### config.mk
export PLATFORM = ihp-sg13g2
export DESIGN_NAME = serial_adder_ctrl
export DESIGN_NICKNAME = d
export VERILOG_FILES = /design/src/rtl/serial_adder_ctrl.sv
export SDC_FILE = /design/constraint.sdc
export NUM_CORES = 1
export LEC_CHECK = 0
export BUFFER_PORTS_ARGS = -buffer_cell sg13g2_buf_2
export CORE_ASPECT_RATIO = 0.7
export CORE_MARGIN = 20
export CORE_UTILIZATION = 55
export DETAILED_ROUTE_END_ITERATION = 10
export PLACE_DENSITY = 0.8
export SYNTH_ARGS = -nofsm -noshare
export SYNTH_HDL_FRONTEND = slang
export SYNTH_SLANG_ARGS = --single-unit
export TNS_END_PERCENT = 5
### constraint.sdc
create_clock -name clk -period 1 [get_ports clk]
set_input_delay 0.2 -clock clk [delete_from_list [all_inputs] [get_ports clk]]
set_output_delay 0.2 -clock clk [all_outputs]
set_load 0.03 [all_outputs]
### src/rtl/serial_adder_ctrl.sv
// Bit-serial adder: one full-adder cell reused over WIDTH cycles under a
// three-state controller (IDLE -> SHIFT -> DONE -> IDLE).

module fullAdder (
    input  logic inA,
    input  logic inB,
    input  logic carryIn,
    output logic sum,
    output logic carryOut
);
    assign sum      = inA ^ inB ^ carryIn;
    assign carryOut = (inA & inB) | (carryIn & (inA ^ inB));
endmodule

module serial_adder_ctrl #(
    parameter int WIDTH = 8
) (
    input  logic             clk,
    input  logic             rstN,
    input  logic             start,
    input  logic [WIDTH-1:0] opA,
    input  logic [WIDTH-1:0] opB,
    input  logic             carryIn,
    output logic             busy,
    output logic             done,
    output logic [WIDTH-1:0] sum,
    output logic             carryOut
);
    localparam int CW = $clog2(WIDTH + 1);
    localparam logic [CW-1:0] LAST = CW'(WIDTH - 1);

    typedef enum logic [1:0] {
        IDLE  = 2'd0,
        SHIFT = 2'd1,
        DONE  = 2'd2
    } state_t;

    state_t           state;
    logic [WIDTH-1:0] a_sh;
    logic [WIDTH-1:0] b_sh;
    logic [WIDTH-2:0] res_sh;
    logic             cy;
    logic [CW-1:0]    cnt;
    logic             fa_sum;
    logic             fa_cout;
    logic [WIDTH-1:0] res_nxt;

    fullAdder u_fa (
        .inA      (a_sh[0]),
        .inB      (b_sh[0]),
        .carryIn  (cy),
        .sum      (fa_sum),
        .carryOut (fa_cout)
    );

    // Result builds from the top; the oldest bit falls off once complete.
    assign res_nxt = {fa_sum, res_sh};

    always_ff @(posedge clk or negedge rstN) begin
        if (!rstN) begin
            state    <= IDLE;
            a_sh     <= '0;
            b_sh     <= '0;
            res_sh   <= '0;
            cy       <= 1'b0;
            cnt      <= '0;
            busy     <= 1'b0;
            done     <= 1'b0;
            sum      <= '0;
            carryOut <= 1'b0;
        end else begin
            case (state)
                IDLE: begin
                    if (start) begin
                        a_sh  <= opA;
                        b_sh  <= opB;
                        cy    <= carryIn;
                        cnt   <= '0;
                        busy  <= 1'b1;
                        state <= SHIFT;
                    end
                end
                SHIFT: begin
                    a_sh   <= a_sh >> 1;
                    b_sh   <= b_sh >> 1;
                    res_sh <= res_nxt[WIDTH-1:1];
                    cy     <= fa_cout;
                    cnt    <= cnt + 1'b1;
                    if (cnt == LAST) begin
                        sum      <= res_nxt;
                        carryOut <= fa_cout;
                        busy     <= 1'b0;
                        done     <= 1'b1;
                        state    <= DONE;
                    end
                end
                DONE: begin
                    done  <= 1'b0;
                    state <= IDLE;
                end
                default: begin
                    busy  <= 1'b0;
                    done  <= 1'b0;
                    state <= IDLE;
                end
            endcase
        end
    end
endmodule
After elaboration in Yosys (flattened, before gate mapping) --
Cells that the tools add are included.
Storage, ports and cells: RAM bits 0, ROM bits 0, latch bits 0, word-level logic and storage cells 46, input port bits 20, flip-flop bits (word level) 41, memories kept 0
Operators by class: order comparisons 0, bitwise operators 7, multipliers 0, shifts and indexed selects 0, div/mod/pow operators 0, add/subtract/negate cells 1, reduce and logical (&&, ||, !) cells 7, multiplexer cells 16, equality and inequality tests 5
Operator list (count):
- 8-bit case mux with 2 select lines | 2
- 8-bit 2-to-1 mux | 2
- 4-bit case mux with 2 select lines | 1
- 2-bit AND reduction | 4
- 4-bit by 1-bit adder with 4-bit output, second input constant | 1
- 4-bit by 3-bit == test with 1-bit output, second input constant | 1
- 1-bit 2-to-1 mux | 4
- 2-bit 2-to-1 mux | 2
- 4-bit 2-to-1 mux | 1
- 2-bit != test, second input constant | 2
- 1-bit case mux with 2 select lines | 2
- 2-bit case mux with 2 select lines | 1
- 1-bit case mux with 3 select lines | 1
- 3-bit AND reduction | 1
- 1-bit AND | 2
- 2-bit by 1-bit == test with 1-bit output, second input constant | 1
- 2-bit == test, second input constant | 1
- 2-bit zero test | 1
- 1-bit NOT | 2
- 2-bit nonzero test | 1
- 1-bit XOR | 2
- 1-bit bitwise OR | 1

Longest topological paths before layout --
Gate-level depths: netlist (run 1).
word-level depth 4, gate-level depth with buffers 5

By module --
A second synthesis (run 1) with hierarchy kept.
Second synthesis, totals: cell total of the unflattened synthesis 135, area, all modules 3345.7 µm²
By module, submodules not included:
- serial_adder_ctrl | times used 1, cells an instance 130, area an instance 3293.1 µm², sequential area each 2008.5 µm²
- fullAdder | times used 1, cells an instance 5, area an instance 52.6 µm², sequential area each 0.0 µm²

Worst setup path before layout (run 1) --
Ideal clock, no wire load.
path type flip-flop to flip-flop, start reg cnt[0], end reg carryOut, buffers on the path 1, arrival time 782 ps, required time 878 ps, setup slack 96 ps, stages on the path, launching flop included 5, cell sequence dfrbpq_1 -> nand3_1 -> nor3_2 -> buf_8 -> mux2_1
Between the ends: word-level cells in the longest chain between the ends 2
Ends and longest elaborated chain:
- from (decl) | line 43 | logic [CW-1:0] cnt;
- from (signal assigned) | line 88 | cnt <= cnt + 1'b1;
- 4-bit by 3-bit == test with 1-bit output | line 89 | if (cnt == LAST) begin
- 2-bit AND reduction (no line)
- to (signal assigned) | line 91 | carryOut <= fa_cout;
- to (decl) | line 27 | output logic carryOut
Every way passes these cells. A chain may end at the register's enable or synchronous reset.

Final worst setup path (run 1) --
start reg cnt[1], end reg sum[3]
Between the ends: word-level cells in the longest chain between the ends 2
Ends and longest elaborated chain:
- 4-bit by 3-bit == test with 1-bit output | line 89
- 2-bit AND reduction (no line)
- to (signal assigned) | line 90 | sum <= res_nxt;
- to (decl) | line 26 | output logic [WIDTH-1:0] sum,
Every way passes these cells.

==> flow_summary.json, run 1 <==
{
  "slew_headroom_pct": 90.7,
  "core_area_mm2": 0.00563,
  "final_hold_viol_count": 0,
  "die-area_mm2": 0.0141,
  "netlist_area_mm2": 0.00337,
  "worstHoldPathType": "in -> async",
  "antenna_found_initial": 0,
  "cp-start-kind": "flop",
  "via_count": 1198,
  "grt_pass1_vias": 1309,
  "synth_warnings": 1,
  "initial_utilization_pct": 59.8,
  "cp_data_arrival_time_ns": 1.05,
  "final_nets": 213,
  "synthFlopType": "dfrbpq_1",
  "status": "finished, final reports clean",
  "powerDensity_mw_per_mm2": 1610,
  "ir_drop_mv": 10.0,
  "cts_tree": "done",
  "drv_fanout": 0,
  "reg2reg_slack_ns": 0.06,
  "grt_first_pass_wirelength_um": 8680,
  "cts_sinks": 41,
  "cp-end-kind": "flop",
  "synth_cells": 136,
  "wirelength_um": 5580,
  "yosysTopAreaCell": "dfrbpq_1",
  "clock_path_buffers": 2,
  "ant_nets": 0,
  "required_ns": 1.11,
  "drv_slew": 0,
  "dr.pass1.iters": 4,
  "worstSetupStartpoint": "cnt[1]",
  "synth_area_leaders": "dfrbpq_1 60%, mux2_1 24%, o21ai_1 2.4%, buf_8 2.1%, mux2_2 1.8%",
  "reg2reg_depth": 4,
  "cts_max_level": 3,
  "timing.final.setup_violations": 0,
  "syn2layout_area_growth_pct": 17.0,
  "reg2reg_to": "sum[3]",
  "synth.distinct_cells": 23,
  "dp.cells": 182,
  "cp_max_fo": 8,
  "clock_latency_ns": 0.23,
  "p_leak_nw": 135,
  "fmax_mhz": 1060,
  "portBuffers": 30,
  "vias_per_cell": 6.05,
  "tightest_slew_ns": 0.234,
  "ioPinCount": 31,
  "synth.avg_cell_area_um2": 24.7,
  "post-cts-setup-buffers": 0,
  "diodes": 0,
  "place_congestion": 0.512,
  "min_period_over_period_pct": 94.2,
  "yosys-top-cells-count": "44 x mux2_1, 41 x dfrbpq_1, 9 x o21ai_1, 6 x nand2b_1",
  "numCtsBuffers": 9,
  "hpwl_um": 4350,
  "skew_ns": 0.00396,
  "synth_nets": 156,
  "period_minus_slack_ns": 0.942,
  "path_class": "reg -> reg",
  "cts.clk_slew.worst_paths_ns": 0.05,
  "synth_top_area_share_pct": 59.7,
  "ys_seq_area_share_pct": 59.7,
  "ys_ff_latch": 41,
  "synth_most_common_cell": "mux2_1",
  "maxCapViolCount": 0,
  "rr_startpoint": "cnt[1]",
  "drive_above_1_share_pct": 27.8,
  "rsz0062_at_grt": "yes",
  "grtUsageTotal_pct": 5.91,
  "drt_iter0_drc": 54,
  "final_util_pct": 69.9,
  "die_y_um": 105,
  "final_cells": 198,
  "grt_max_degree": 9,
  "drcViolationCount": 0,
  "die_w_um": 134,
  "wire_per_inst_um": 28.2,
  "tap_cells": 0,
  "nFillCells": 246,
  "cts_root_buffer": "buf_4",
  "grt.overflow.total": 0,
  "rows": 16
}
worst max-delay path, cell delays in order (launching register included):
cell and delay (ns):
dfrbpq_1 0.22, nand3_1 0.12, nor3_2 0.17, buf_8 0.13, mux2_2 0.18
layout by cell type (no fill, tap or decap):
master	instances
dfrbpq_1	41
nand3b_1	1
xnor2_1	2
o21ai_1	9
mux2_1	44
nand3_1	2
nor4_1	1
buf_8	4
nor2b_1	2
a221oi_1	1
inv_1	11
or2_2	1
mux2_2	3
buf_2	36
nand2b_1	6
or2_1	1
a21oi_1	1
buf_4	9
nor3_2	1
nor2_2	1
nand2_1	3
a21o_1	1
a22oi_1	2
buf_1	12
nor2_1	3
sequential cells by signal (all words and copies together), names as in the netlist, 2 cells and up:
register and cells:
res_sh 7, cnt 4, sum 8, b_sh 8
a_sh 8, state 2
where the power goes:
part	total [W]	internal (W)	switching, W
Clock	0.000733	0.000351	0.000382
Sequential	0.00357	0.00327	0.000307
Combinational	0.00203	0.00118	0.000853
Total	0.00634	0.00480	0.00154
layout make-up:
class / count / area (um^2) / area share, %
Timing Repair Buffer: 52 / 508 / 12.9
Sequential cell: 41 / 2010 / 51.0
Clock inverter: 7 / 38.1 / 0.967
Multi-Input combinational cell: 85 / 1230 / 31.3
Inverter: 4 / 21.8 / 0.553
Clock buffer: 9 / 131 / 3.32
metrics by stage:
step	cell area [um^2]	total power [W]	setup WS, ns	setup TNS (ns)	hold WS, ns
final	3940	0.00634	0.0581	0	0.205
after global routing	3940	0.00666	-0.00965	-0.0348	0.197
after CTS	3930	0.00638	0.00937	0	0.195
after detailed placement	3760	0.00564	0.0129	0	0.302
after global placement	3760	0.00550	0.0523	0	0.292
after floorplan	3370	0.00507	0.0957	0	0.279
cells by family (layout without fill, tap and decap cells):
| logic type | count (synthesis) | in the layout | share of synthesized area, % |
|---|---|---|---|
| mux | 47 | 47 | 25.5 |
| compound gates | 14 | 14 | 4.15 |
| simple gates | 22 | 22 | 5.98 |
| buf+inv | 10 | 72 | 3.83 |
| xor+xnor | 2 | 2 | 0.863 |
| flops | 41 | 41 | 59.7 |
metal layers:
metal   global-route usage, %  wire [um]
Metal2                   14.9       2960
Metal3                   9.46       2520
Metal4                      0        102
Metal5                      0          0
what timing repair did:
action                     CTS  global route
gates resized for setup      0             2
setup endpoints to repair    0            11
hold buffers                 0             0
worst max path at each step:
stage                    end  slack [ns]  depth (start not counted)
floorplan           carryOut         0.1                          4
global placement      sum[3]        0.05                          4
detailed placement   b_sh[6]        0.01                          4
CTS                  b_sh[1]       0.009                          4
global route          sum[3]       -0.01                          4
finish                sum[3]        0.06                          4
No activity file was read; power rests on OpenSTA's default activity.
==> inputs of run 2 (changes only) <==
Settings changed: CORE_UTILIZATION 55 to 40, PLACE_DENSITY 0.8 to default.
==> run 2 against run 1 <==
Sequential power about the same. Clock-buffer cell count did not move. Wire length down 3.7%. Critical path type unchanged. Highest routed layer unchanged.
==> flow_summary.json, run 2 (same netlist as run 1, synthesis figures left out) <==
{
  "die_w_um": 150,
  "drive_above_1_share_pct": 26.5,
  "die-area_mm2": 0.0175,
  "place_congestion": 0.480,
  "p_leak_nw": 271,
  "reg2reg_slack_ns": 0.06,
  "min_period_over_period_pct": 94.3,
  "cts.clk_slew.worst_paths_ns": 0.04,
  "syn2layout_area_growth_pct": 16.1,
  "cts_tree": "done",
  "cts_root_buffer": "buf_4",
  "diodes": 0,
  "cts_hold_buf": 0,
  "vias_per_cell": 5.94,
  "final_nets": 211,
  "die_y_um": 117,
  "setup_tns_ns": 0,
  "post-cts-setup-buffers": 0,
  "grt_max_degree": 9,
  "clock_path_buffers": 2,
  "grt_pass1_vias": 1327,
  "whs_path_depth": 3,
  "reg2reg_to": "sum[4]",
  "worstHoldPathType": "in -> reg",
  "final_util_pct": 49.7,
  "tap_cells": 0,
  "clock_latency_ns": 0.23,
  "use_metal4_pct": 0,
  "min_to": "b_sh[7]",
  "ant_nets": 0,
  "cp-end-kind": "flop",
  "grtUsagemetal3_pct": 7.35,
  "placement.cell_area_mm2": 0.00374,
  "wire_per_inst_um": 27.4,
  "hp-start": "opB[7]",
  "required_ns": 1.11,
  "setup_slack_ns": 0.0573,
  "ioPinCount": 31,
  "rows": 19,
  "path_class": "reg -> reg",
  "skew_ns": 0.00530,
  "numCtsBuffers": 9,
  "portBuffers": 30,
  "rr_startpoint": "cnt[1]",
  "finalInstanceArea_mm2": 0.00391,
  "tightest_slew_ns": 0.213,
  "slew_headroom_pct": 91.5,
  "period_minus_slack_ns": 0.943,
  "cts_max_level": 3,
  "dpl_worst_slack_ns": 0.0528,
  "cp_data_arrival_time_ns": 1.05,
  "drcViolationCount": 0,
  "drv_slew": 0,
  "reg_top3": "a_sh (8), b_sh (8), sum (8)",
  "powerDensity_mw_per_mm2": 1600,
  "initial_utilization_pct": 42.8,
  "post_cts_resized": 0,
  "drv_fanout": 0,
  "fmax_mhz": 1060,
  "timing.final.setup_violations": 0,
  "maxCapViolCount": 0,
  "cts_sinks": 41,
  "drt_iter0_drc": 59,
  "wirelength_um": 5380,
  "core_area_mm2": 0.00786,
  "mostFrequentLayoutCell": "mux2_1",
  "dr.pass1.iters": 4,
  "whs_ns": 0.194,
  "gr-usage-metal2_pct": 10.5,
  "grt.overflow.total": 0,
  "antenna_found_initial": 0,
  "status": "finished, final reports clean",
  "rsz0062_at_grt": "yes",
  "hpwl_um": 4240,
  "via_count": 1164,
  "final_cell_mix": "44 x mux2_1, 41 x dfrbpq_1, 34 x buf_2, 12 x buf_1, 11 x inv_1",
  "worstSetupStartpoint": "cnt[1]",
  "reg2reg_depth": 4,
  "grtUsageTotal_pct": 4.39,
  "top_usage_layer": "Metal2",
  "ir_drop_mv": 24.5,
  "cp_max_fo": 8,
  "cp-start-kind": "flop",
  "final_hold_viol_count": 0,
  "grt_first_pass_wirelength_um": 8370
}
## run 2: routing by layer
layer / share of wire [%] / wire length (um) / up-vias
Metal3: 46 / 2450 / 6
Metal5: 0 / 0 / -
Metal2: 54 / 2900 / 525
Metal4: 0.33 / 18 / 0
Metal1: - / - / 633
## run 2: worst max-delay path: stages, from the launching register on
cell,delay (ns)
dfrbpq_1,0.21
nand3_1,0.14
nor3_2,0.13
buf_4,0.16
mux2_2,0.19
## run 2: cell type report
type                    instances  area, um^2
fillers                       437        3950
flip-flops and latches         41        2010
multi-input cells              85        1230
repair buffers                 50         481
clock buffers                   9         131
clock inverters                 7        38.1
inverters                       4        21.8
## run 2: where the power goes
part | switching (W) | internal (W)
registers | 0.000307 | 0.00327
clock network | 0.000374 | 0.000351
logic | 0.000795 | 0.00116
total | 0.00148 | 0.00478
## run 2: through the flow
stage / total power (W) / std cells
after CTS: 0.00632 / 196
after floorplan: 0.00507 / 136
after global placement: 0.00551 / 180
final: 0.00625 / 196
after global routing: 0.00656 / 196
after detailed placement: 0.00559 / 180
## run 2: how the worst max path moves through the flow
stage | endpoint | slack (ns) | depth (start not counted)
after floorplan | carryOut | 0.1 | 4
after global placement | sum[3] | 0.10 | 4
after detailed placement | sum[4] | 0.05 | 4
after CTS | sum[4] | 0.04 | 4
after global routing | sum[4] | -0.005 | 4
final | sum[4] | 0.06 | 4
==> inputs of run 3 (changes only) <==
Settings changed: CORE_UTILIZATION 40 to 43.
==> run 3 against run 2 <==
Sequential share of layout area decreased by 0.24 points. First-iteration DRC count shrank 5.1%. Setup slack lost 0.041 ns. Wire length increased by 5.8%. Die area down 4.9%. Cell count up 4.1%. Largest cell class unchanged.
==> flow_summary.json, run 3 (same netlist as run 1, synthesis figures left out) <==
{
  "p_leak_nw": 226,
  "tap_cells": 0,
  "cp_data_arrival_time_ns": 1.09,
  "setup_tns_ns": 0,
  "cp-end-kind": "flop",
  "hpwl_um": 4450,
  "vias_per_cell": 5.88,
  "rsz0062_at_grt": "yes",
  "ant_nets": 0,
  "clock_latency_ns": 0.23,
  "die-area_mm2": 0.0166,
  "crit_chain": "nand3_1 -> nor3_2 -> buf_2 -> mux2_2",
  "tightest_slew_ns": 0.233,
  "grt_pass1_vias": 1337,
  "drv_slew": 0,
  "place_congestion": 0.509,
  "pwr-share-comb_pct": 31.4,
  "seq_power_share_pct": 57.0,
  "required_ns": 1.11,
  "fmax_mhz": 1020,
  "reg2reg_slack_ns": 0.02,
  "drcViolationCount": 0,
  "switching_power_w": 0.00152,
  "p_int_w": 0.00477,
  "rr_startpoint": "cnt[1]",
  "diodes": 0,
  "switching_share_pct": 24.2,
  "skew_ns": 0.00389,
  "syn2layout_area_growth_pct": 16.9,
  "die_y_um": 114,
  "cts_sinks": 41,
  "dpl_worst_slack_ns": -0.0222,
  "clock_path_buffers": 2,
  "timing.final.setup_violations": 0,
  "grt.overflow.total": 0,
  "cp_max_fo": 4,
  "placement.cell_area_mm2": 0.00371,
  "mostFrequentLayoutCell": "mux2_1",
  "cts_root_buffer": "buf_4",
  "core_area_mm2": 0.00715,
  "finalInstanceArea_mm2": 0.00393,
  "final_nets": 219,
  "slowest_delay_ns": 0.21,
  "powerDensity_mw_per_mm2": 1600,
  "die_w_um": 146,
  "cp-start-kind": "flop",
  "reg_top3": "a_sh (8), b_sh (8), sum (8)",
  "slew_headroom_pct": 90.7,
  "wirelength_um": 5690,
  "drt-metal2-wl_um": 3080,
  "min_to": "a_sh[7]",
  "worstSetupStartpoint": "cnt[1]",
  "power.total_w": 0.00629,
  "numCtsBuffers": 9,
  "pwr-share-clk_pct": 11.6,
  "maxCapViolCount": 0,
  "ir_drop_mv": 12.9,
  "period_minus_slack_ns": 0.984,
  "grt_max_degree": 9,
  "grt_first_pass_wirelength_um": 8810,
  "ioPinCount": 31,
  "hp-start": "opA[7]",
  "initial_utilization_pct": 47.1,
  "worstHoldPathType": "in -> reg",
  "setup_slack_ns": 0.0158,
  "cts_hold_buf": 0,
  "final_cell_mix": "44 x mux2_1, 39 x dfrbpq_1, 34 x buf_2, 23 x buf_1, 11 x inv_1",
  "crit_path_top_delay_cell": "dfrbpq_2",
  "wire_per_inst_um": 27.9,
  "rows": 18,
  "drv_fanout": 0,
  "via_count": 1200,
  "reg2reg_depth": 4,
  "antenna_found_initial": 0,
  "cts_max_level": 3,
  "grtUsageTotal_pct": 4.94,
  "reg2reg_to": "sum[4]",
  "portBuffers": 30,
  "final_hold_viol_count": 0,
  "metal4WireLength_um": 36,
  "min_period_over_period_pct": 98.4,
  "whs_path_depth": 3,
  "wl_metal3_um": 2580,
  "status": "finished, final reports clean",
  "cts.clk_slew.worst_paths_ns": 0.04,
  "drt_iter0_drc": 56,
  "cts_tree": "done",
  "drive_above_1_share_pct": 25.5,
  "dr.pass1.iters": 4,
  "path_class": "reg -> reg"
}
-- run 3: critical path, delay by kind of cell, from the launching register on --
| family | cells | cell delay, ns |
|---|---|---|
| flip-flops | 1 | 0.21 |
| AND/OR/NAND/NOR | 2 | 0.34 |
| buffers and inverters | 1 | 0.14 |
| multiplexers | 1 | 0.18 |
-- run 3: layout make-up --
class                      instances  area, um^2
sequential                        41        2010
inverter                           4        21.8
multi-input combinational         85        1230
clock inverter                     7        38.1
clock buffer                       9         131
timing repair buffer              58         499
fill                             381        3220
-- run 3: worst max-delay path by stage --
| stage | slack (ns) | endpoint |
|---|---|---|
| finish | 0.02 | sum[4] |
| global route | -0.02 | sum[4] |
| CTS | 0.01 | sum[0] |
| detailed placement | -0.02 | sum[7] |
| global placement | 0.01 | sum[5] |
| floorplan | 0.1 | carryOut |
-- run 3: metrics by stage --
stage	hold slack [ns]	cells	util, %
2_1_floorplan	0.279	136	-
3_3_place_gp	0.301	184	51.9
3_5_place_dp	0.308	184	51.9
4_1_cts	0.175	203	54.6
5_1_grt	0.172	204	55.0
6_report	0.184	204	55.0
-- run 3: metal layers --
metal	vias up	GRT usage [%]	share of wire [%]
Metal1	650	-	-
Metal2	541	12.8	54
Metal3	9	7.75	45
Metal4	0	0	0.63
Metal5	-	0	0
-- run 3: power by group through the flow --
stage	clock, W	sequential (W)	combinational [W]
CTS	0.000745	0.00359	0.00197
global route	0.000805	0.00365	0.00213
floorplan	0	0.00372	0.00135
global placement	0	0.00358	0.00189
detailed placement	0	0.00361	0.00195
finish	0.000727	0.00359	0.00197
-- run 3: timing repair --
action	in CTS	in global routing
pin swaps	2	2
setup endpoints to repair	7	12
gates resized for setup	1	5
setup buffers	3	1
